The PDK used here is IHP SG13G2 with a modified .lib file: the timing, capacitance and power values were changed, while the .lef, .gds and wire RC files are unchanged. All results below are for the modified .lib, and differ from what the original PDK gives.

==> config.mk <==
export PLATFORM = ihp-sg13g2
export DESIGN_NAME = multicycle_control
export DESIGN_NICKNAME = d
export VERILOG_FILES = /design/src/rtl/mc_pkg.sv /design/src/rtl/mc_wait_timer.sv /design/src/rtl/multicycle_control.sv
export SDC_FILE = /design/constraint.sdc
export NUM_CORES = 1
export LEC_CHECK = 0
export BUFFER_PORTS_ARGS = -buffer_cell sg13g2_buf_2
export CORE_AREA = 17 17 80 83
export DETAILED_ROUTE_END_ITERATION = 7
export DIE_AREA = 0 0 97 100
export LIB_FILES = /design/modified/sg13g2_stdcell_typ_1p20V_25C.lib
export SETUP_SLACK_MARGIN = 0.3
export SYNTH_ARGS = -nofsm -noshare
export SYNTH_HDL_FRONTEND = slang
export SYNTH_SLANG_ARGS = --single-unit
==> constraint.sdc <==
create_clock -name clk -period 1.36 [get_ports clk]
set_clock_uncertainty 0.1 [all_clocks]
set_input_delay 0.068 -clock clk [delete_from_list [all_inputs] [get_ports clk]]
set_output_delay 0.068 -clock clk [all_outputs]
set_load 0.02 [all_outputs]
==> src/rtl/mc_pkg.sv <==
// ============================================================================
// Module      : mc_pkg
// Description : Shared types and constants for the multicycle control FSM.
// Revision    : 1.0 - initial release
// ============================================================================
`default_nettype none

package mc_pkg;

  typedef enum logic [3:0] {
    ST_FETCH    = 4'd0,
    ST_DECODE   = 4'd1,
    ST_EXEC_R   = 4'd2,
    ST_EXEC_I   = 4'd3,
    ST_EXEC_BR  = 4'd4,
    ST_MEM_ADDR = 4'd5,
    ST_MEM_RD   = 4'd6,
    ST_MEM_WR   = 4'd7,
    ST_WB_R     = 4'd8,
    ST_WB_I     = 4'd9,
    ST_WB_MEM   = 4'd10,
    ST_HALT     = 4'd11
  } state_t;

  localparam logic [3:0] OP_R   = 4'b0000;
  localparam logic [3:0] OP_I   = 4'b0001;
  localparam logic [3:0] OP_BEQ = 4'b0101;
  localparam logic [3:0] OP_BNE = 4'b0110;
  localparam logic [3:0] OP_LW  = 4'b1000;
  localparam logic [3:0] OP_SW  = 4'b1001;

  localparam logic [2:0] c_aluAdd   = 3'b000;
  localparam logic [2:0] c_aluSub   = 3'b001;
  localparam logic [2:0] c_aluRType = 3'b010;
  localparam logic [2:0] c_aluIType = 3'b011;

endpackage

`default_nettype wire

==> src/rtl/mc_wait_timer.sv <==
// ============================================================================
// Module      : mc_wait_timer
// Description : Counts memory-wait cycles within one state visit and flags
//               expiry on the WAIT_MAX-th waiting cycle.
// Revision    : 1.0 - initial release
// ============================================================================
`default_nettype none

module mc_wait_timer #(
  parameter int WAIT_MAX = 15
) (
  input  logic clk,
  input  logic rst_n,
  input  logic i_waiting,
  input  logic i_clear,
  output logic o_expired
);

  localparam int c_cntW = $clog2(WAIT_MAX + 1);

  logic [c_cntW-1:0] r_count;

  always_ff @(posedge clk) begin
    if (!rst_n) begin
      r_count <= '0;
    end else if (i_clear) begin
      r_count <= '0;
    end else if (i_waiting) begin
      r_count <= r_count + 1'b1;
    end
  end

  // Fires combinationally so the FSM can leave for HALT on this same edge.
  assign o_expired = i_waiting && (r_count == c_cntW'(WAIT_MAX - 1));

endmodule

`default_nettype wire

==> src/rtl/multicycle_control.sv <==
// ============================================================================
// Module      : multicycle_control
// Description : Multicycle CPU control FSM with Moore-decoded datapath controls.
//               Optional memory-wait timeout enabled by MC_WAIT_TIMEOUT_EN.
// Revision    : 1.0 - initial release
// ============================================================================
`default_nettype none

module multicycle_control
  import mc_pkg::*;
#(
  parameter int WAIT_MAX = 15,
  parameter int OP_W     = 4
) (
  input  logic            clk,
  input  logic            rst_n,
  input  logic [OP_W-1:0] op,
  input  logic            mem_ready,
  output logic            PCWrite,
  output logic            IRWrite,
  output logic            IorD,
  output logic            RegDst,
  output logic            ALUSrc,
  output logic            MemtoReg,
  output logic            RegWrite,
  output logic            MemRead,
  output logic            MemWrite,
  output logic            Branch,
  output logic            Branch_not,
  output logic [2:0]      ALUop,
  output logic            instr_done,
  output logic            mem_err
);

  state_t r_state;
  state_t w_nextState;
  logic   w_timeout;

  logic w_isR, w_isI, w_isBeq, w_isBne, w_isLw, w_isSw;
  assign w_isR   = (op == OP_W'(OP_R));
  assign w_isI   = (op == OP_W'(OP_I));
  assign w_isBeq = (op == OP_W'(OP_BEQ));
  assign w_isBne = (op == OP_W'(OP_BNE));
  assign w_isLw  = (op == OP_W'(OP_LW));
  assign w_isSw  = (op == OP_W'(OP_SW));

`ifdef MC_WAIT_TIMEOUT_EN
  logic w_waiting;
  logic w_stateExit;
  logic r_memErr;

  assign w_waiting   = ((r_state == ST_FETCH) || (r_state == ST_MEM_RD) ||
                        (r_state == ST_MEM_WR)) && !mem_ready;
  assign w_stateExit = (w_nextState != r_state);

  mc_wait_timer #(
    .WAIT_MAX (WAIT_MAX)
  ) u_waitTimer (
    .clk       (clk),
    .rst_n     (rst_n),
    .i_waiting (w_waiting),
    .i_clear   (w_stateExit),
    .o_expired (w_timeout)
  );

  always_ff @(posedge clk) begin
    if (!rst_n) begin
      r_memErr <= 1'b0;
    end else if (w_timeout) begin
      r_memErr <= 1'b1;
    end
  end

  assign mem_err = r_memErr & rst_n;
`else
  assign w_timeout = 1'b0;
  assign mem_err   = 1'b0;
`endif

  always_ff @(posedge clk) begin
    if (!rst_n) begin
      r_state <= ST_FETCH;
    end else begin
      r_state <= w_nextState;
    end
  end

  always_comb begin
    w_nextState = r_state;
    case (r_state)
      ST_FETCH:    if (mem_ready) w_nextState = ST_DECODE;
      ST_DECODE: begin
        if (w_isR)                   w_nextState = ST_EXEC_R;
        else if (w_isI)              w_nextState = ST_EXEC_I;
        else if (w_isBeq || w_isBne) w_nextState = ST_EXEC_BR;
        else if (w_isLw || w_isSw)   w_nextState = ST_MEM_ADDR;
        else                         w_nextState = ST_HALT;
      end
      ST_EXEC_R:   w_nextState = ST_WB_R;
      ST_EXEC_I:   w_nextState = ST_WB_I;
      ST_EXEC_BR:  w_nextState = ST_FETCH;
      ST_MEM_ADDR: begin
        if (w_isLw)      w_nextState = ST_MEM_RD;
        else if (w_isSw) w_nextState = ST_MEM_WR;
        else             w_nextState = ST_HALT;
      end
      ST_MEM_RD:   if (mem_ready) w_nextState = ST_WB_MEM;
      ST_MEM_WR:   if (mem_ready) w_nextState = ST_FETCH;
      ST_WB_R, ST_WB_I, ST_WB_MEM: w_nextState = ST_FETCH;
      ST_HALT:     w_nextState = ST_HALT;
      default:     w_nextState = ST_HALT;
    endcase
    if (w_timeout) w_nextState = ST_HALT;
  end

  // Outputs are held at zero for as long as reset is asserted.
  always_comb begin
    PCWrite    = 1'b0;
    IRWrite    = 1'b0;
    IorD       = 1'b0;
    RegDst     = 1'b0;
    ALUSrc     = 1'b0;
    MemtoReg   = 1'b0;
    RegWrite   = 1'b0;
    MemRead    = 1'b0;
    MemWrite   = 1'b0;
    Branch     = 1'b0;
    Branch_not = 1'b0;
    ALUop      = c_aluAdd;
    instr_done = 1'b0;
    if (rst_n) begin
      case (r_state)
        ST_FETCH: begin
          MemRead = 1'b1;
          IRWrite = 1'b1;
          PCWrite = mem_ready;
        end
        ST_EXEC_R:  ALUop = c_aluRType;
        ST_EXEC_I: begin
          ALUop  = c_aluIType;
          ALUSrc = 1'b1;
        end
        ST_EXEC_BR: begin
          ALUop      = c_aluSub;
          Branch     = w_isBeq;
          Branch_not = w_isBne;
          instr_done = 1'b1;
        end
        ST_MEM_ADDR: ALUSrc = 1'b1;
        ST_MEM_RD: begin
          MemRead = 1'b1;
          IorD    = 1'b1;
        end
        ST_MEM_WR: begin
          MemWrite   = 1'b1;
          IorD       = 1'b1;
          instr_done = mem_ready;
        end
        ST_WB_R: begin
          RegDst     = 1'b1;
          RegWrite   = 1'b1;
          instr_done = 1'b1;
        end
        ST_WB_I: begin
          RegWrite   = 1'b1;
          instr_done = 1'b1;
        end
        ST_WB_MEM: begin
          MemtoReg   = 1'b1;
          RegWrite   = 1'b1;
          instr_done = 1'b1;
        end
        default: ;
      endcase
    end
  end

endmodule

`default_nettype wire

==> ihp-sg13g2_excerpts/config.mk <==
# From ihp-sg13g2/config.mk (excerpt)
# The design's config.mk overrides what is set with ?=.
export DONT_USE_CELLS += \
sg13g2_lgcp_1 \
sg13g2_sighold \
sg13g2_slgcp_1 \
sg13g2_dfrbp_2
export IO_PLACER_V ?= Metal2
export IO_PLACER_H ?= Metal3
export MIN_ROUTING_LAYER    ?= Metal2
export MAX_ROUTING_LAYER    ?= Metal5
==> ihp-sg13g2_excerpts/tech.lef <==
# From ihp-sg13g2/lef/sg13g2_tech.lef (excerpt)
LAYER Metal2
  TYPE ROUTING ;
  DIRECTION VERTICAL ;
  PITCH 0.48 ;
  WIDTH 0.20 ;
END Metal2
LAYER Metal3
  TYPE ROUTING ;
  DIRECTION HORIZONTAL ;
  PITCH 0.42 ;
  WIDTH 0.20 ;
END Metal3
LAYER Metal4
  TYPE ROUTING ;
  DIRECTION VERTICAL ;
  PITCH 0.48 ;
  WIDTH 0.20 ;
END Metal4
LAYER Metal5
  TYPE ROUTING ;
  DIRECTION HORIZONTAL ;
  PITCH 0.42 ;
  WIDTH 0.20 ;
END Metal5
# From ihp-sg13g2/lef/sg13g2_stdcell.lef (excerpt)
SITE CoreSite
  CLASS CORE ;
  SIZE 0.48 BY 3.78 ;
END CoreSite
==> ihp-sg13g2_excerpts/setRC.tcl <==
# From ihp-sg13g2/setRC.tcl (excerpt)
# kohm/um and pF/um, for estimates until the routed wires are extracted.
set_layer_rc -layer Metal2 -resistance 2.53519E-03 -capacitance 1.69121E-04
set_layer_rc -layer Metal3 -resistance 1.54329E-03 -capacitance 1.82832E-04
set_layer_rc -layer Metal4 -resistance 6.31424E-04 -capacitance 1.66454E-04
set_layer_rc -layer Metal5 -resistance 6.84051E-04 -capacitance 8.57431E-05
set_wire_rc -signal -resistance 2.07259E-03 -capacitance 1.73072E-04
set_wire_rc -clock -resistance 2.48603E-03 -capacitance 1.44812E-04
==> ihp-sg13g2_excerpts/modified/cells.lib <==
/* modified .lib (not the original values) */
/* Excerpt of the modified library that the flow read. It holds, for a selection of cell families,
   the type with the most instances after synthesis of run 1. It also covers part of the worst setup
   path after synthesis of run 1. Delay tables are given for some arcs of that path, cut to the rows
   and columns near its slews and loads. Where several tables fit an arc's edges, the slowest sets
   its delay; tables that set no delay on this path are left out. Further tables are examples, with
   their first few index points only. Everything else is left out. */
/* /design/modified/sg13g2_stdcell_typ_1p20V_25C.lib (modified) */
library (sg13g2_stdcell_typ_1p20V_25C) {
  delay_model : table_lookup;
  capacitive_load_unit (1,pf);
  leakage_power_unit : "1pW";
  time_unit : "1ns";
  voltage_unit : "1V";
  nom_voltage : 1.2;
  power_lut_template (POWER_7x7ds1) {
    variable_1 : input_transition_time;
    variable_2 : total_output_net_capacitance;
  }
  lu_table_template (TIMING_DELAY_7x7ds1) {
    variable_1 : input_net_transition;
    variable_2 : total_output_net_capacitance;
  }
  power_lut_template (passive_POWER_7x1ds1) {
    variable_1 : input_transition_time;
  }
  cell (sg13g2_a21o_1) {
    area : 12.7008;
    pin (X) {
      direction : "output";
      function : "((A1*A2)+B1)";
      timing () {
        related_pin : "A1";
        timing_sense : positive_unate;
        timing_type : combinational;
        when : "!B1";
        cell_fall (TIMING_DELAY_7x7ds1) {
          index_1 ("0.0186, 0.0966");
          index_2 ("0.001, 0.0234, 0.039");
          values ( \
            "0.120561, 0.203928, 0.250706", \
            "0.159707, 0.243961, 0.290971" \
          );
        }
      }
    }
    pin (A1) {
      direction : "input";
      capacitance : 0.00342415;
      rise_capacitance : 0.00341457;
      fall_capacitance : 0.00343374;
    }
    pin (A2) {
      direction : "input";
      capacitance : 0.00353725;
      rise_capacitance : 0.00359275;
      fall_capacitance : 0.00348173;
    }
    pin (B1) {
      direction : "input";
      capacitance : 0.00331585;
      rise_capacitance : 0.00339691;
      fall_capacitance : 0.00323481;
    }
  }
  cell (sg13g2_a21oi_1) {
    area : 9.072;
    cell_leakage_power : 98.4502;
    pin (Y) {
      direction : "output";
      function : "!((A1*A2)+B1)";
      internal_power () {
        related_pin : "B1";
        rise_power (POWER_7x7ds1) {
          index_1 ("0.0186, 0.0966");
          index_2 ("0.001, 0.0234");
          values ( \
            "0.00310874, 0.003729", \
            "0.00302634, 0.00338401" \
          );
        }
      }
    }
    pin (A1) {
      direction : "input";
      capacitance : 0.00379754;
      rise_capacitance : 0.00376226;
      fall_capacitance : 0.00383282;
    }
    pin (A2) {
      direction : "input";
      capacitance : 0.00384236;
      rise_capacitance : 0.00390073;
      fall_capacitance : 0.00378398;
    }
    pin (B1) {
      direction : "input";
      capacitance : 0.00362665;
      rise_capacitance : 0.00371549;
      fall_capacitance : 0.00353782;
    }
  }
  cell (sg13g2_a221oi_1) {
    area : 14.5152;
    pin (Y) {
      direction : "output";
      function : "!((A1*A2)+(B1*B2)+C1)";
      timing () {
        related_pin : "A2";
        timing_sense : negative_unate;
        timing_type : combinational;
        when : "(A1 * B1 * !B2 * !C1)";
        cell_rise (TIMING_DELAY_7x7ds1) {
          index_1 ("0.0186, 0.0966, 0.174");
          index_2 ("0.001, 0.0234, 0.039");
          values ( \
            "0.155394, 0.416945, 0.596717", \
            "0.195043, 0.458242, 0.638284", \
            "0.221979, 0.488921, 0.66925" \
          );
        }
      }
      timing () {
        related_pin : "B1";
        timing_sense : negative_unate;
        timing_type : combinational;
        when : "(A1 * !A2 * B2 * !C1)";
        cell_fall (TIMING_DELAY_7x7ds1) {
          index_1 ("0.174, 0.3294, 0.6408");
          index_2 ("0.001, 0.0234, 0.039");
          values ( \
            "0.127476, 0.288488, 0.377875", \
            "0.164105, 0.366441, 0.469923", \
            "0.214886, 0.483522, 0.613721" \
          );
        }
      }
    }
    pin (A1) {
      direction : "input";
      capacitance : 0.00373785;
      rise_capacitance : 0.00370597;
      fall_capacitance : 0.00376973;
    }
    pin (A2) {
      direction : "input";
      capacitance : 0.00378311;
      rise_capacitance : 0.00384396;
      fall_capacitance : 0.00372228;
    }
    pin (B1) {
      direction : "input";
      capacitance : 0.00368491;
      rise_capacitance : 0.00367442;
      fall_capacitance : 0.00369539;
    }
    pin (B2) {
      direction : "input";
      capacitance : 0.00380594;
      rise_capacitance : 0.00388741;
      fall_capacitance : 0.00372448;
    }
    pin (C1) {
      direction : "input";
      capacitance : 0.00359843;
      rise_capacitance : 0.00369605;
      fall_capacitance : 0.00350082;
    }
  }
  cell (sg13g2_and2_1) {
    area : 9.072;
    cell_leakage_power : 88.0704;
    pin (X) {
      direction : "output";
      function : "(A*B)";
      timing () {
        related_pin : "A";
        timing_sense : positive_unate;
        timing_type : combinational;
        cell_rise (TIMING_DELAY_7x7ds1) {
          index_1 ("0.0186, 0.0966");
          index_2 ("0.001, 0.0234, 0.039");
          values ( \
            "0.0702754, 0.143187, 0.189512", \
            "0.104396, 0.17834, 0.224584" \
          );
        }
      }
    }
    pin (A) {
      direction : "input";
      capacitance : 0.00221203;
      rise_capacitance : 0.0022136;
      fall_capacitance : 0.00221044;
    }
    pin (B) {
      direction : "input";
      capacitance : 0.00220642;
      rise_capacitance : 0.00225286;
      fall_capacitance : 0.00215998;
    }
  }
  cell (sg13g2_buf_1) {
    area : 7.2576;
    cell_leakage_power : 97.079;
    pin (X) {
      direction : "output";
      function : "A";
    }
    pin (A) {
      direction : "input";
      capacitance : 0.00269343;
      rise_capacitance : 0.00272835;
      fall_capacitance : 0.00265852;
    }
  }
  cell (sg13g2_buf_8) {
    area : 23.5872;
    pin (X) {
      direction : "output";
      function : "A";
      timing () {
        related_pin : "A";
        timing_sense : positive_unate;
        timing_type : combinational;
        cell_fall (TIMING_DELAY_7x7ds1) {
          index_1 ("0.0186, 0.0966");
          index_2 ("0.001, 0.1872");
          values ( \
            "0.0693449, 0.141442", \
            "0.110218, 0.183646" \
          );
        }
      }
    }
    pin (A) {
      direction : "input";
      capacitance : 0.0101933;
      rise_capacitance : 0.0103635;
      fall_capacitance : 0.010023;
    }
  }
  cell (sg13g2_dfrbpq_1) {
    area : 48.9888;
    cell_leakage_power : 265.468;
    pin (Q) {
      direction : "output";
      function : "IQ";
      timing () {
        related_pin : "CLK";
        timing_sense : non_unate;
        timing_type : rising_edge;
        cell_fall (TIMING_DELAY_7x7ds1) {
          index_1 ("0.0186, 0.0966, 0.174");
          index_2 ("0.001, 0.0234, 0.039");
          values ( \
            "0.175885, 0.238395, 0.277853", \
            "0.218759, 0.281412, 0.321027", \
            "0.247582, 0.310202, 0.349774" \
          );
        }
      }
    }
    pin (CLK) {
      direction : "input";
      capacitance : 0.0026035;
      rise_capacitance : 0.00279119;
      fall_capacitance : 0.00238453;
      internal_power () {
        rise_power (passive_POWER_7x1ds1) {
          index_1 ("0.0186, 0.0966");
          values ( \
            "0.0113782, 0.0109803" \
          );
        }
      }
    }
    pin (D) {
      direction : "input";
      capacitance : 0.00133444;
      rise_capacitance : 0.00132496;
      fall_capacitance : 0.00134394;
    }
    pin (RESET_B) {
      direction : "input";
      capacitance : 0.00478146;
      rise_capacitance : 0.00479079;
      fall_capacitance : 0.00477368;
    }
    ff (IQ,IQN) {
      clear : "RESET_B'";
      clocked_on : "CLK";
      next_state : "D";
    }
  }
  cell (sg13g2_inv_1) {
    area : 5.4432;
    cell_leakage_power : 30.2415;
    pin (Y) {
      direction : "output";
      function : "!(A)";
      timing () {
        related_pin : "A";
        timing_sense : negative_unate;
        timing_type : combinational;
        cell_rise (TIMING_DELAY_7x7ds1) {
          index_1 ("0.0186, 0.0966");
          index_2 ("0.001, 0.0234, 0.039");
          values ( \
            "0.0304358, 0.125647, 0.189643", \
            "0.0589534, 0.188521, 0.255066" \
          );
        }
      }
    }
    pin (A) {
      direction : "input";
      capacitance : 0.00358431;
      rise_capacitance : 0.003649;
      fall_capacitance : 0.00351964;
    }
  }
  cell (sg13g2_mux2_1) {
    area : 18.144;
    cell_leakage_power : 142.877;
    pin (X) {
      direction : "output";
      function : "(!S*A0)+(S*A1)";
      timing () {
        related_pin : "A0";
        timing_sense : positive_unate;
        timing_type : combinational;
        cell_rise (TIMING_DELAY_7x7ds1) {
          index_1 ("0.0186, 0.0966, 0.174");
          index_2 ("0.001, 0.0234");
          values ( \
            "0.0754296, 0.142855", \
            "0.109336, 0.177079", \
            "0.13241, 0.201005" \
          );
        }
      }
    }
    pin (A0) {
      direction : "input";
      capacitance : 0.00342008;
      rise_capacitance : 0.0034723;
      fall_capacitance : 0.00336784;
    }
    pin (A1) {
      direction : "input";
      capacitance : 0.00354807;
      rise_capacitance : 0.00360009;
      fall_capacitance : 0.00349605;
    }
    pin (S) {
      direction : "input";
      capacitance : 0.00621188;
      rise_capacitance : 0.00626881;
      fall_capacitance : 0.00615496;
    }
  }
  cell (sg13g2_nand2b_1) {
    area : 9.072;
    cell_leakage_power : 82.3155;
    pin (Y) {
      direction : "output";
      function : "!(!A_N*B)";
      timing () {
        related_pin : "A_N";
        timing_sense : positive_unate;
        timing_type : combinational;
        cell_rise (TIMING_DELAY_7x7ds1) {
          index_1 ("0.0186, 0.0966");
          index_2 ("0.001, 0.0234, 0.039");
          values ( \
            "0.0656333, 0.148129, 0.202966", \
            "0.107656, 0.190871, 0.245943" \
          );
        }
      }
    }
    pin (A_N) {
      direction : "input";
      capacitance : 0.00201796;
      rise_capacitance : 0.00204489;
      fall_capacitance : 0.00199103;
    }
    pin (B) {
      direction : "input";
      capacitance : 0.00272283;
      rise_capacitance : 0.00282934;
      fall_capacitance : 0.00261634;
    }
  }
  cell (sg13g2_nor2_1) {
    area : 7.2576;
    cell_leakage_power : 45.6079;
    pin (Y) {
      direction : "output";
      function : "!(A+B)";
      timing () {
        related_pin : "A";
        timing_sense : negative_unate;
        timing_type : combinational;
        cell_rise (TIMING_DELAY_7x7ds1) {
          index_1 ("0.0186, 0.0966, 0.174");
          index_2 ("0.001, 0.0234");
          values ( \
            "0.0419479, 0.172917", \
            "0.0656106, 0.20404", \
            "0.078468, 0.231196" \
          );
        }
      }
      internal_power () {
        related_pin : "B";
        rise_power (POWER_7x7ds1) {
          index_1 ("0.0186, 0.0966, 0.174");
          index_2 ("0.001, 0.0234, 0.039");
          values ( \
            "0.00339231, 0.0040268, 0.00403061", \
            "0.00326562, 0.00364214, 0.00369608", \
            "0.00349964, 0.00360855, 0.00363746" \
          );
        }
      }
    }
    pin (A) {
      direction : "input";
      capacitance : 0.00301027;
      rise_capacitance : 0.00298206;
      fall_capacitance : 0.00303849;
    }
    pin (B) {
      direction : "input";
      capacitance : 0.00288987;
      rise_capacitance : 0.00296284;
      fall_capacitance : 0.00281689;
    }
  }
  cell (sg13g2_o21ai_1) {
    area : 9.072;
    cell_leakage_power : 64.5864;
    pin (Y) {
      direction : "output";
      function : "!((A1+A2)*B1)";
      timing () {
        related_pin : "A1";
        timing_sense : negative_unate;
        timing_type : combinational;
        cell_rise (TIMING_DELAY_7x7ds1) {
          index_1 ("0.0186, 0.0966");
          index_2 ("0.001, 0.0234");
          values ( \
            "0.0581521, 0.194555", \
            "0.082953, 0.222748" \
          );
        }
      }
    }
    pin (A1) {
      direction : "input";
      capacitance : 0.00343898;
      rise_capacitance : 0.00353346;
      fall_capacitance : 0.0033445;
    }
    pin (A2) {
      direction : "input";
      capacitance : 0.00340741;
      rise_capacitance : 0.00359809;
      fall_capacitance : 0.00321673;
    }
    pin (B1) {
      direction : "input";
      capacitance : 0.00327382;
      rise_capacitance : 0.00336561;
      fall_capacitance : 0.00318203;
    }
  }
  cell (sg13g2_tiehi) {
    area : 7.2576;
    cell_leakage_power : 30.1944;
    pin (L_HI) {
      direction : "output";
      function : "1";
    }
  }
  cell (sg13g2_xor2_1) {
    area : 14.5152;
    cell_leakage_power : 118.283;
    pin (X) {
      direction : "output";
      function : "(A^B)";
      timing () {
        related_pin : "A";
        timing_sense : non_unate;
        timing_type : combinational;
        cell_rise (TIMING_DELAY_7x7ds1) {
          index_1 ("0.0186, 0.0966");
          index_2 ("0.001, 0.0234");
          values ( \
            "0.0557899, 0.181134", \
            "0.0829726, 0.212579" \
          );
        }
      }
    }
    pin (A) {
      direction : "input";
      capacitance : 0.00591763;
      rise_capacitance : 0.00598806;
      fall_capacitance : 0.00584719;
    }
    pin (B) {
      direction : "input";
      capacitance : 0.00528968;
      rise_capacitance : 0.00537327;
      fall_capacitance : 0.00520608;
    }
  }
}
(results with the modified .lib)
Yosys cells after proc, flatten, opt, wreduce, memory -nomap -nowiden --
Cells that the tools add are included.
Word-level totals: output and inout port bits 16, register bits 4, bits of input ports 7, word-level logic and storage cells 65
Cells by class: equality and inequality tests 18, mux-type cells 36, reduce and logical (&&, ||, !) cells 10
Operators with widths (count):
- 4-bit 2-to-1 mux | 9
- 4-bit case mux with 8 select lines | 1
- 4-bit by 3-bit equality test with 1-bit output, second input constant | 6
- 1-bit 2-to-1 mux | 23
- 4-bit equality test, second input constant | 5
- 4-bit by 1-bit equality test with 1-bit output, second input constant | 2
- 4-bit by 2-bit equality test with 1-bit output, second input constant | 2
- 4-bit zero test | 2
- 2-bit != test, second input constant | 3
- 2-bit case mux with 3 select lines | 1
- 2-bit OR reduction | 3
- 4-bit OR reduction | 1
- 3-bit AND reduction | 1
- 3-bit OR reduction | 1
- 1-bit logical OR | 2
- 2-bit 2-to-1 mux | 1
- 1-bit case mux with 2 select lines | 1

Logic depth before layout (Yosys ltp) --
Gate-level depths: netlist of run 1.
word-level depth 7, depth in mapped cells 6, gate-level depth less buffers 5

Worst setup path after synthesis of run 1 --
Ideal clock, no wire load.
path type register -> register, start reg r_state[1], end reg r_state[1], required time 1.089 ns, library setup time 0.171 ns, setup slack 0.195 ns, stages on the path, launching flop included 5, arrival 0.894 ns, buffers on the path 1, clock period less this slack 1.165 ns, cells stage by stage dfrbpq_1 -> buf_8 -> a21o_1 -> a221oi_1 -> a221oi_1
On the way: longest elaborated chain between the ends 3, elaborated cells on any way between the ends 17, those cells by class 13 x eq/ne; 1 x mux; 3 x reduce/logical
RTL lines:
- start: declaration | RTL line multicycle_control.sv:35 | state_t r_state;
- start signal: assignment | RTL line multicycle_control.sv:84 | r_state <= w_nextState;
- 4-bit equality test (tied with other cells) | RTL line multicycle_control.sv:90 | case (r_state)
- 4-bit OR reduction (no line) / 2-bit != test (equally long branches)
- 4-bit case mux with 8 select lines / 3-bit AND reduction (equally long branches)
Parallel ways exist; a longest one is shown, timed or not. A chain may end at the register's enable or synchronous reset.

Final worst setup path of run 1 --
Same ends and word-level chain as after synthesis.

Cells and area after synthesis of run 1, for the excerpt's cell types --
Cells by type:
- nor2_1 | count 12, area of all instances 87.1 um^2
- a21oi_1 | count 8, area of all instances 72.6 um^2
- o21ai_1 | count 7, area of all instances 63.5 um^2
- nand2b_1 | count 6, area of all instances 54.4 um^2
- dfrbpq_1 | count 4, area of all instances 196.0 um^2
- inv_1 | count 4, area of all instances 21.8 um^2
- a221oi_1 | count 3, area of all instances 43.5 um^2
- and2_1 | count 3, area of all instances 27.2 um^2
- buf_1 | count 3, area of all instances 21.8 um^2
- mux2_1 | count 2, area of all instances 36.3 um^2
- buf_8 | count 1, area of all instances 23.6 um^2
- xor2_1 | count 1, area of all instances 14.5 um^2
- a21o_1 | count 1, area of all instances 12.7 um^2
- tiehi | count 1, area of all instances 7.3 um^2
- other types (12) | count 33, area of all instances 310.2 um^2
- total | count 89, area of all instances 992.4 um^2

Slew, load and delay along the worst setup path after synthesis of run 1 --
Ideal clock, no wire load.
Launch: path type register -> register, launch clock arrival 0.0000 ns
Arc by arc:
- dfrbpq_1 | timing arc CLK->Q, edges rise->fall, slew at the input 0.0000 ns, fanout 3, load capacitance 0.0224 pF, cell delay 0.2253 ns, output arrival 0.2253 ns
- buf_8 | timing arc A->X, edges fall->fall, slew at the input 0.0864 ns, fanout 10, load capacitance 0.0320 pF, cell delay 0.1171 ns, output arrival 0.3424 ns
- a21o_1 | timing arc A1->X, edges fall->fall, slew at the input 0.0326 ns, fanout 3, load capacitance 0.0099 pF, cell delay 0.1607 ns, output arrival 0.5031 ns
- a221oi_1 | timing arc A2->Y, edges fall->rise, slew at the input 0.0630 ns, fanout 2, load capacitance 0.0074 pF, cell delay 0.2524 ns, output arrival 0.7555 ns
- a221oi_1 | timing arc B1->Y, edges rise->fall, slew at the input 0.2118 ns, fanout 1, load capacitance 0.0013 pF, cell delay 0.1390 ns, output arrival 0.8945 ns
End of the path: arrival 0.8945 ns, required time 1.0890 ns, setup slack 0.1945 ns

(results with the modified .lib)
==> results of run 1 <==
cell type report:
cell class	count	area share
tie cells	6	0.0270
multi-input cells	73	0.484
repair buffers	50	0.318
inverters	5	0.0236
flip-flops and latches	4	0.126
clock buffers	4	0.0214
tightest hold or removal path, stage by stage:
cell and delay [ns]:
buf_2 0.10, nor2_1 0.05, o21ai_1 0.08, a21oi_1 0.07
logic make-up after synthesis:
family                 after synthesis  synth area share
flip-flops                           4             0.197
multiplexers                         2            0.0366
other                                2            0.0146
AO/OA/AOI/OAI                       21             0.216
XOR/XNOR                             1            0.0146
AND/OR/NAND/NOR                     49             0.437
buffers and inverters               10            0.0841
layout by cell type (no fill, tap or decap), types with 3 or more instances in the layout:
master / count
buf_2: 27
buf_1: 20
nor2_1: 8
a21oi_1: 8
o21ai_1: 7
nor2_2: 6
buf_8: 6
nand2b_1: 5
nand3_1: 4
nor2b_1: 4
dfrbpq_2: 4
tiehi: 4
nand2_2: 3
nand2_1: 3
and2_1: 3
inv_1: 3
nor4_2: 3
nor3_1: 3
a221oi_1: 3
final timing paths:
check / startpoint / endpoint / slack (ns)
min reg2reg: r_state[1]$_SDFFE_PN0P_ / r_state[2]$_SDFFE_PN0P_ / 0.44
max: r_state[1]$_SDFFE_PN0P_ / r_state[1]$_SDFFE_PN0P_ / 0.12
min: mem_ready / r_state[0]$_SDFFE_PN0P_ / 0.14
max reg2reg: r_state[1]$_SDFFE_PN0P_ / r_state[1]$_SDFFE_PN0P_ / 0.12
repair_timing:
| action | 4_1_cts | 5_1_grt |
|---|---|---|
| cloned | 0 | 0 |
| hold buffers | 0 | 0 |
| gates resized for setup | 18 | 12 |
| setup endpoints to repair | 17 | 18 |
| pin swaps | 14 | 10 |
| setup buffers | 19 | 5 |
routing by layer:
| metal | vias up | global-route usage | part of all wire |
|---|---|---|---|
| Metal5 | - | 0 | 0 |
| Metal4 | 0 | 0 | 0.10 |
| Metal3 | 50 | 0.0592 | 0.40 |
| Metal2 | 366 | 0.129 | 0.50 |
| Metal1 | 412 | - | - |
power by group:
group | switching [mW] | internal, mW
registers | 0.0464 | 0.225
logic | 0.368 | 0.528
clock network | 0.0388 | 0.0791
metrics by stage:
| step | hold WS, ns | utilization | setup WS, ns | cells | cell area, um2 |
|---|---|---|---|---|---|
| after CTS | 0.137 | 0.389 | 0.144 | 137 | 1470 |
| after floorplan | 0.137 | - | 0.235 | 93 | 1050 |
| final | 0.141 | 0.427 | 0.120 | 142 | 1610 |
| after global placement | 0.306 | 0.325 | 0.113 | 114 | 1230 |
| after global routing | 0.167 | 0.427 | 0.0444 | 142 | 1610 |
| after detailed placement | 0.318 | 0.325 | 0.0940 | 114 | 1230 |
==> impl_results.md, run 1 <==
* Status: finished clean
* Slew Viols, Final at 0
* CP Max Fanout at 7
* Antenna cells at 0
* Metal4 WL post-DR at 313 um
* WP data required at 1.24 ns
* Crit-path most repeated cell: a221oi_1
* Setup violators final at 0
* Min Tclk post-route at 1.24 ns
* DRT iter0 DRCs at 86
* Vias in the first global route at about 750
* CTS tree: done
* Setup TNS at 0 ns
* Largest register FFs at 4
* Metal3 wire length at 1250 um
* #FFs+latches synth at 4
* Crit path buf inv count at 1
* GP Congestion at approximately 0.47
* Count leader, synth: nor2_1
* Top-level port count at 23
* Slew margin rel. at 0.885
* Die height at ~100 um
* Setup crit start kind: register
* Synth area leaders: dfrbpq_1 (20%), nor2_1 (8.8%), a21oi_1 (7.3%), o21ai_1 (6.4%), nand2b_1 (5.5%)
* Hold path depth at 4
* Taps Inserted at 0
* Commonest cells in the netlist: nor2_1 (12), a21oi_1 (8), o21ai_1 (7), nand2_1 (6), nand2b_1 (6)
* CP Cell Sequence: buf_1 -> a21o_1 -> a221oi_1 -> a221oi_1
* Clk sinks at 4
* Antenna Nets Post-Route at 0
* Worst path top cell family by delay: compound AO/OA/AOI/OAI gates
* Via/cell ratio at 5.83
* Initial antenna violation count at 0
* Post-synth top area cell: dfrbpq_1
* Clock buffer depth at 2
* Row cnt at 16
* Pleak at 80.8 nW
* Hold Path Class: in2reg
* Area of the multi-input gates at about 780 um2
* Unrepaired setup endpoints after global routing: yes
* Biggest register: r_state
* Die X at ~97 um
* Share of cells above drive strength 1 at 0.401
* Clock buffer count from CTS at 3
* VDD IR max at 4.36 mV
* Layout Nets at 150
* Core box area at 3770 um2
* Layout filler cell count at 251
* Pwr dens at 798 nW/um2
* GRT Util Overall at 0.0444
* Max-Cap Viols at 0
* Synth Instances at 89
* Final hold vios at 0
* Share of the synthesized area in the top cell type at 0.197
* Post-synthesis sequential area ratio at 0.197
* Drt total wl at 3110 um
* Crit. path cell count at 4
* Critical Path End Type: register
* First-pass GRT wire length at 4580 um
* Most used DFF post-synth: dfrbpq_1
* Avg Cell Area, Syn at 11.2 um2
* Worst Setup Path Type: reg2reg
* Tcrit/Tclk final at 0.911
* GRT overflow at 0
* Register Area at 203 um2
* Largest stage delay on the critical path at 0.30 ns
* Fmax at 807 MHz
* Netlist cell types at 26
* CTS H-Tree Depth at 1
* Drt drc at 0
* Top flop regs: r_state x4
* Starting Density at 0.263
* Worst endpoint data arrival time at 1.12 ns
* Max-fanout violation count at 0
* Largest net degree at the start of global routing at 9
* Port Buf Inserts at 20
* Critical-path top delay cell: a221oi_1
* Post-DP HPWL at 2040 um
* Tot Pwr at between 1 and 1.5 mW
* Total number of vias at between 800 and 900
* Worst-skew pair later-pin latency at approximately 0.17 ns
* Area growth syn-to-layout at 62.3%
* Routed length on Metal2 at between 1500 and 2000 um
* Reg2reg path depth at 4
* WL/cell at 21.9 um
* Die ar. at 9700 um2
* Root buf cell: buf_2
* DR pass1 iterations at 4
* Reg clk slew, reported paths at 0.05 ns
* Least-Margin Pin Slew at 0.288 ns
* Yosys warns at 1
* Synthesized cell area at 992 um2
Note: power is estimated with default switching activity, not from simulation.
==> run 2, diff against run 1 <==
Settings changed: CTS_BUF_LIST from default to sg13g2_buf_8.
(results with the modified .lib)
==> impl_results.md, run 2 (same netlist as run 1, synthesis figures left out) <==
* Status: finished clean
* DR pass1 iterations at 4 (unchanged)
* First-pass GRT wire length at 4580 um (unchanged)
* Reg clk slew, reported paths at 0.02 ns (-0.03 ns)
* Unrepaired setup endpoints after global routing: yes
* Drt drc at 0 (unchanged)
* Setup crit start kind: register
* Root buf cell: buf_8
* Slew margin rel. at 0.889 (+0.00411)
* Row cnt at 16 (unchanged)
* Worst Setup Path Type: reg2reg
* Die ar. at 9700 um2 (unchanged)
* Tcrit/Tclk final at 0.931 (+0.0194)
* Top flop regs: r_state x4
* Least-Margin Pin Slew at 0.277 ns (-0.0103 ns)
* Taps Inserted at 0 (unchanged)
* Critical Path End Type: register
* Fmax at 790 MHz (-2.1%)
* Share of cells above drive strength 1 at 0.373 (-0.0282)
* Max-fanout violation count at 0 (unchanged)
* Die height at 100 um (unchanged)
* Hold Path Class: in2reg
* Worst endpoint data arrival time at 1.15 ns (+0.03 ns)
* Via/cell ratio at 5.72 (-1.9%)
* Setup TNS at 0 ns (unchanged)
* Setup violators final at 0 (unchanged)
* Core box area at 3770 um2 (unchanged)
* GRT overflow at 0 (unchanged)
* Largest register FFs at 4 (unchanged)
* Final instance area at 1640 um2 (+1.8%)
* Pwr dens at 868 nW/um2 (+8.7%)
* Top-level port count at 23 (unchanged)
* Worst-skew pair later-pin latency at 0.14 ns (-0.03 ns)
* Largest net degree at the start of global routing at 9 (unchanged)
* Layout filler cell count at 255 (+1.6%)
* Starting Density at 0.263 (unchanged)
* Placed Area at 1230 um2 (unchanged)
* Commonest non-fill, non-tap cells in the layout: buf_1 (22), buf_2 (21), nor2_1 (9), buf_8 (9), a21oi_1 (8)
* WL/cell at 22.0 um (+0.35%)
* CTS H-Tree Depth at 1 (unchanged)
* Clk sinks at 4 (unchanged)
* Drt total wl at 3120 um (+0.35%)
* Clock buffer count from CTS at 3 (unchanged)
* CTS tree: done
* Tot Pwr at 1.42 mW (+11%)
* Die X at 97 um (unchanged)
* Total number of vias at 812 (-1.9%)
* GRT Util Overall at 0.0445 (+0.000111)
* Fin cells at 142 (unchanged)
* Biggest register: r_state
* Pleak at 79.9 nW (-1.0%)
* Area growth syn-to-layout at 65.3%
* Initial antenna violation count at 0 (unchanged)
* Clock buffer depth at 2 (unchanged)
* Layout Nets at 150 (unchanged)
* DP Cell Count at 114 (unchanged)
* Register Area at 203 um2 (unchanged)
* CP Max Fanout at 7 (unchanged)
* Final hold vios at 0 (unchanged)
* VDD IR max at 8.02 mV (+84%)
* Slew Viols, Final at 0 (unchanged)
* Post-DP HPWL at 2040 um (unchanged)
* Port Buf Inserts at 20 (unchanged)
* Max-Cap Viols at 0 (unchanged)
* Area of the multi-input gates at 773 um2 (-0.93%)
* GP Congestion at 0.470 (unchanged)
* WP data required at 1.24 ns (about the same)
* Antenna Nets Post-Route at 0 (unchanged)
* Most common cell after layout, fill and taps aside: buf_1
* Antenna cells at 0 (unchanged)
* Hold WS at 0.185 ns (+0.0443 ns)
* DRT iter0 DRCs at 96 (+12%)
* Vias in the first global route at 715 (-4.8%)
* Min Tclk post-route at 1.27 ns (+0.0265 ns)
==> run 2: cell count changes in the layout (fill, tap and decap cells not counted), sizes merged <==
| cell | before | now |
|---|---|---|
| buf | 54 | 53 |
| inv | 5 | 6 |
==> run 2: worst paths after layout <==
check | start | to | slack, ns | cells after the start
setup / recovery | r_state[1]$_SDFFE_PN0P_ | r_state[0]$_SDFFE_PN0P_ | 0.09 | 8
setup reg to reg | r_state[1]$_SDFFE_PN0P_ | r_state[0]$_SDFFE_PN0P_ | 0.09 | 8
hold reg to reg | r_state[1]$_SDFFE_PN0P_ | r_state[2]$_SDFFE_PN0P_ | 0.44 | 3
hold / removal | mem_ready | r_state[0]$_SDFFE_PN0P_ | 0.19 | 4
==> run 2: what timing repair did <==
action / in CTS / in global routing
setup buffers: 16 / 8
cloned: 0 / 0
gates resized for setup: 16 / 9
pin swaps: 16 / 5
hold buffers: 0 / 0
endpoints found under the setup margin: 17 / 17
==> run 2: layer usage <==
layer,routed length [um],global-route usage
Metal5,0,0
Metal4,239,0
Metal3,1210,0.0585
Metal2,1670,0.131
==> run 2: layout make-up <==
class	count	area share
sequential	4	0.124
clock buffer	3	0.0431
tie	6	0.0265
timing repair buffer	50	0.309
multi-input combinational	73	0.471
clock inverter	1	0.00332
inverter	5	0.0232
==> run 2: worst max-delay path, cell delays in order (launching register included) <==
cell	delay [ns]
dfrbpq_2	0.25
buf_4	0.13
buf_8	0.08
nor2_2	0.05
buf_2	0.10
a22oi_1	0.11
o21ai_1	0.07
a22oi_1	0.13
a21oi_1	0.10
==> run 2: power breakdown <==
group | switching, mW | internal (mW)
clock network | 0.0533 | 0.252
logic | 0.356 | 0.486
registers | 0.0494 | 0.226
total | 0.459 | 0.964
==> run 2: per-stage QoR <==
stage	utilization	worst slack (ns)
final	0.435	0.0940
after global routing	0.435	0.0313
after floorplan	-	0.235
after global placement	0.325	0.113
after CTS	0.397	0.173
after detailed placement	0.325	0.0940
==> run 3, diff against run 2 <==
Clock period 1.36 ns to 1.03 ns, I/O delays scaled along.
(results with the modified .lib)
==> impl_results.md, run 3 (same netlist as run 1, synthesis figures left out) <==
* Die X at 97 um (unchanged)
* Pleak at 77.9 nW (-2.5%)
* Fmax at 816 MHz
* GRT overflow at 0 (unchanged)
* Port Buf Inserts at 20 (unchanged)
* Clk sinks at 4 (unchanged)
* Via/cell ratio at 5.25 (-8.2%)
* Crit-path most repeated cell: buf_2
* Seq pwr share at 0.187 (-0.007)
* Die ar. at 9700 um2 (unchanged)
* Critical-path top delay cell: dfrbpq_2
* Worst path top cell family by delay: buffers and inverters
* Cell-internal power at 1.34 mW (+39%)
* Hold Path Class: in2reg
* Row cnt at 16 (unchanged)
* Min Tclk post-route at roughly 1.2 ns
* Area growth syn-to-layout at 77.9%
* Setup ws final at -0.196 ns (-0.290 ns)
* CTS tree: done
* Antenna cells at 0 (unchanged)
* Hold endpoint: r_state[0]$_SDFFE_PN0P_
* GP Congestion at 0.490 (+4.2%)
* CP Max Fanout at 7 (unchanged)
* Tcrit/Tclk final at 1.19
* Pwr dens at 1100 nW/um2 (+27%)
* Total number of vias at 798 (-1.7%)
* First-pass GRT wire length at 4830 um (+5.5%)
* CP Cell Sequence: buf_2 -> buf_8 -> nand2b_1 -> buf_2 -> nor4_2 -> buf_2
* Largest register FFs at 4 (unchanged)
* Status: finished with violations
* Unrepaired setup endpoints after global routing: yes
* Hold path depth at 4 (unchanged)
* DR pass1 iterations at 2 (-2)
* Clock buffer depth at 2 (unchanged)
* VDD IR max at 14.3 mV (+78%)
* Final Util at 0.468 (+0.0332)
* Drt drc at 0 (unchanged)
* Commonest non-fill, non-tap cells in the layout: buf_2 (26), buf_1 (26), buf_8 (11)
* Worst Min Path Start: mem_ready
* Reg2reg path depth at 3 (-5)
* Metal4 WL post-DR at 33 um (-86%)
* Taps Inserted at 0 (unchanged)
* Reg2reg setup slack at -0.17 ns (-0.26 ns)
* WL/cell at 19.1 um (-13%)
* Root buf cell: buf_8
* Max-fanout violation count at 0 (unchanged)
* Initial antenna violation count at 0 (unchanged)
* Metal3 wire length at 1330 um (+10%)
* Reg clk slew, reported paths at 0.02 ns (about the same)
* Setup crit start kind: register
* CTS H-Tree Depth at 1 (unchanged)
* Crit path buf inv count at 4 (+1)
* Worst-skew pair later-pin latency at 0.13 ns (about the same)
* Worst Setup Path Type: reg2out
* Least-Margin Pin Slew at 0.276 ns (-0.00173 ns)
* Routed length on Metal2 at 1550 um (-7.4%)
* Vias in the first global route at 829 (+16%)
* Final hold vios at 0 (unchanged)
* DRT iter0 DRCs at 51 (-47%)
* Critical Path End Type: output pin
* Post-DP HPWL at 2270 um (+11%)
* Slew Viols, Final at 0 (unchanged)
* Setup violators final at 18 (+18)
* Clock buffer count from CTS at 3 (unchanged)
* FF-to-FF End: r_state[3]$_SDFFE_PN0P_
* Max-Cap Viols at 0 (unchanged)
* Failing checks: negative setup slack
* Antenna Nets Post-Route at 0 (unchanged)
* Logic pwr share at 0.611 (+0.019)
* Pre-CTS setup slack at -0.143 ns (-0.237 ns)
* Layout filler cell count at 253 (-0.78%)
* Core box area at 3770 um2 (unchanged)
* Biggest register: r_state
* Drt total wl at 2910 um (-6.7%)
* Die height at 100 um (unchanged)
* Power share of the clock group at 0.203 (-0.012)
* Worst reg2reg path startpoint: r_state[1]$_SDFFE_PN0P_
* Post-CTS Hold Fix Bufs at 0 (unchanged)
* Share of cells above drive strength 1 at 0.428 (+0.0544)
* Layout Nets at 161 (+7.3%)
* WP data required at 0.88 ns (-0.36 ns)
* GRT Util Overall at 0.0458 (+0.00134)
* Top flop regs: r_state x4
* Largest stage delay on the critical path at 0.25 ns (about the same)
* Slew margin rel. at 0.890 (about the same)
* Worst endpoint data arrival time at 1.07 ns (-0.08 ns)
* Switching pwr at 0.601 mW (+31%)
* Starting Density at 0.263 (unchanged)
* Largest net degree at the start of global routing at 9 (unchanged)
* Top-level port count at 23 (unchanged)
* Sw frac at 0.309 (-0.0131)
[run 3: cell count changes in the layout (fill, tap and decap cells not counted), moves of 4 or more]
cell,change
buf_2,+5
buf_1,+4
nor2_1,-4
nor2_2,+4
[run 3: worst max path at each step]
stage                             from  depth (start not counted)  slack [ns]                 endpoint
2_1_floorplan  r_state[1]$_SDFFE_PN0P_                          4       -0.09  r_state[1]$_SDFFE_PN0P_
5_1_grt        r_state[0]$_SDFFE_PN0P_                          6       -0.28               Branch_not
3_5_place_dp   r_state[0]$_SDFFE_PN0P_                          3       -0.14  r_state[3]$_SDFFE_PN0P_
3_3_place_gp   r_state[0]$_SDFFE_PN0P_                          3       -0.14  r_state[3]$_SDFFE_PN0P_
6_report       r_state[0]$_SDFFE_PN0P_                          6       -0.20                   Branch
4_1_cts        r_state[1]$_SDFFE_PN0P_                          5       -0.16  r_state[3]$_SDFFE_PN0P_
[run 3: routing by layer]
layer,up-vias,GRT usage,part of all wire
Metal3,6,0.0680,0.46
Metal1,436,-,-
Metal5,-,0,0
Metal4,0,0,0.011
Metal2,356,0.124,0.53
[run 3: power groups by stage]
| stage | combinational, mW | sequential, mW | clock [mW] |
|---|---|---|---|
| after floorplan | 0.594 | 0.349 | 0 |
| after global placement | 0.879 | 0.351 | 0 |
| after detailed placement | 0.887 | 0.355 | 0 |
| after CTS | 1.12 | 0.361 | 0.400 |
| after global routing | 1.26 | 0.371 | 0.416 |
| final | 1.19 | 0.363 | 0.394 |
[run 3: worst register-to-register path, stage by stage, from the launching register on]
cell      delay (ns)
dfrbpq_2        0.27
a21o_1          0.19
a221oi_1        0.29
a221oi_1        0.17
[run 3: area by class of cell]
cell class	count	area, um2	share of cell area
multi-input combinational	73	782	0.443
timing repair buffer	61	628	0.356
sequential	4	203	0.115
clock buffer	3	70.8	0.0401
tie	6	43.5	0.0247
inverter	5	38.1	0.0216
[run 3: stage by stage]
stage / setup TNS (ns) / hold slack [ns] / power (mW) / std cells / instance area (um2)
detailed placement: -0.532 / 0.304 / 1.24 / 140 / 1470
global route: -3.39 / 0.184 / 2.05 / 152 / 1770
CTS: -1.75 / 0.162 / 1.88 / 150 / 1720
global placement: -0.419 / 0.285 / 1.23 / 140 / 1470
floorplan: -0.188 / 0.100 / 0.943 / 93 / 1120
finish: -1.99 / 0.171 / 1.94 / 152 / 1770
[run 3: timing repair]
action / in CTS / in global routing
setup buffers: 7 / 2
pin swaps: 7 / 8
endpoints found under the setup margin: 18 / 18
gates resized for setup: 17 / 6
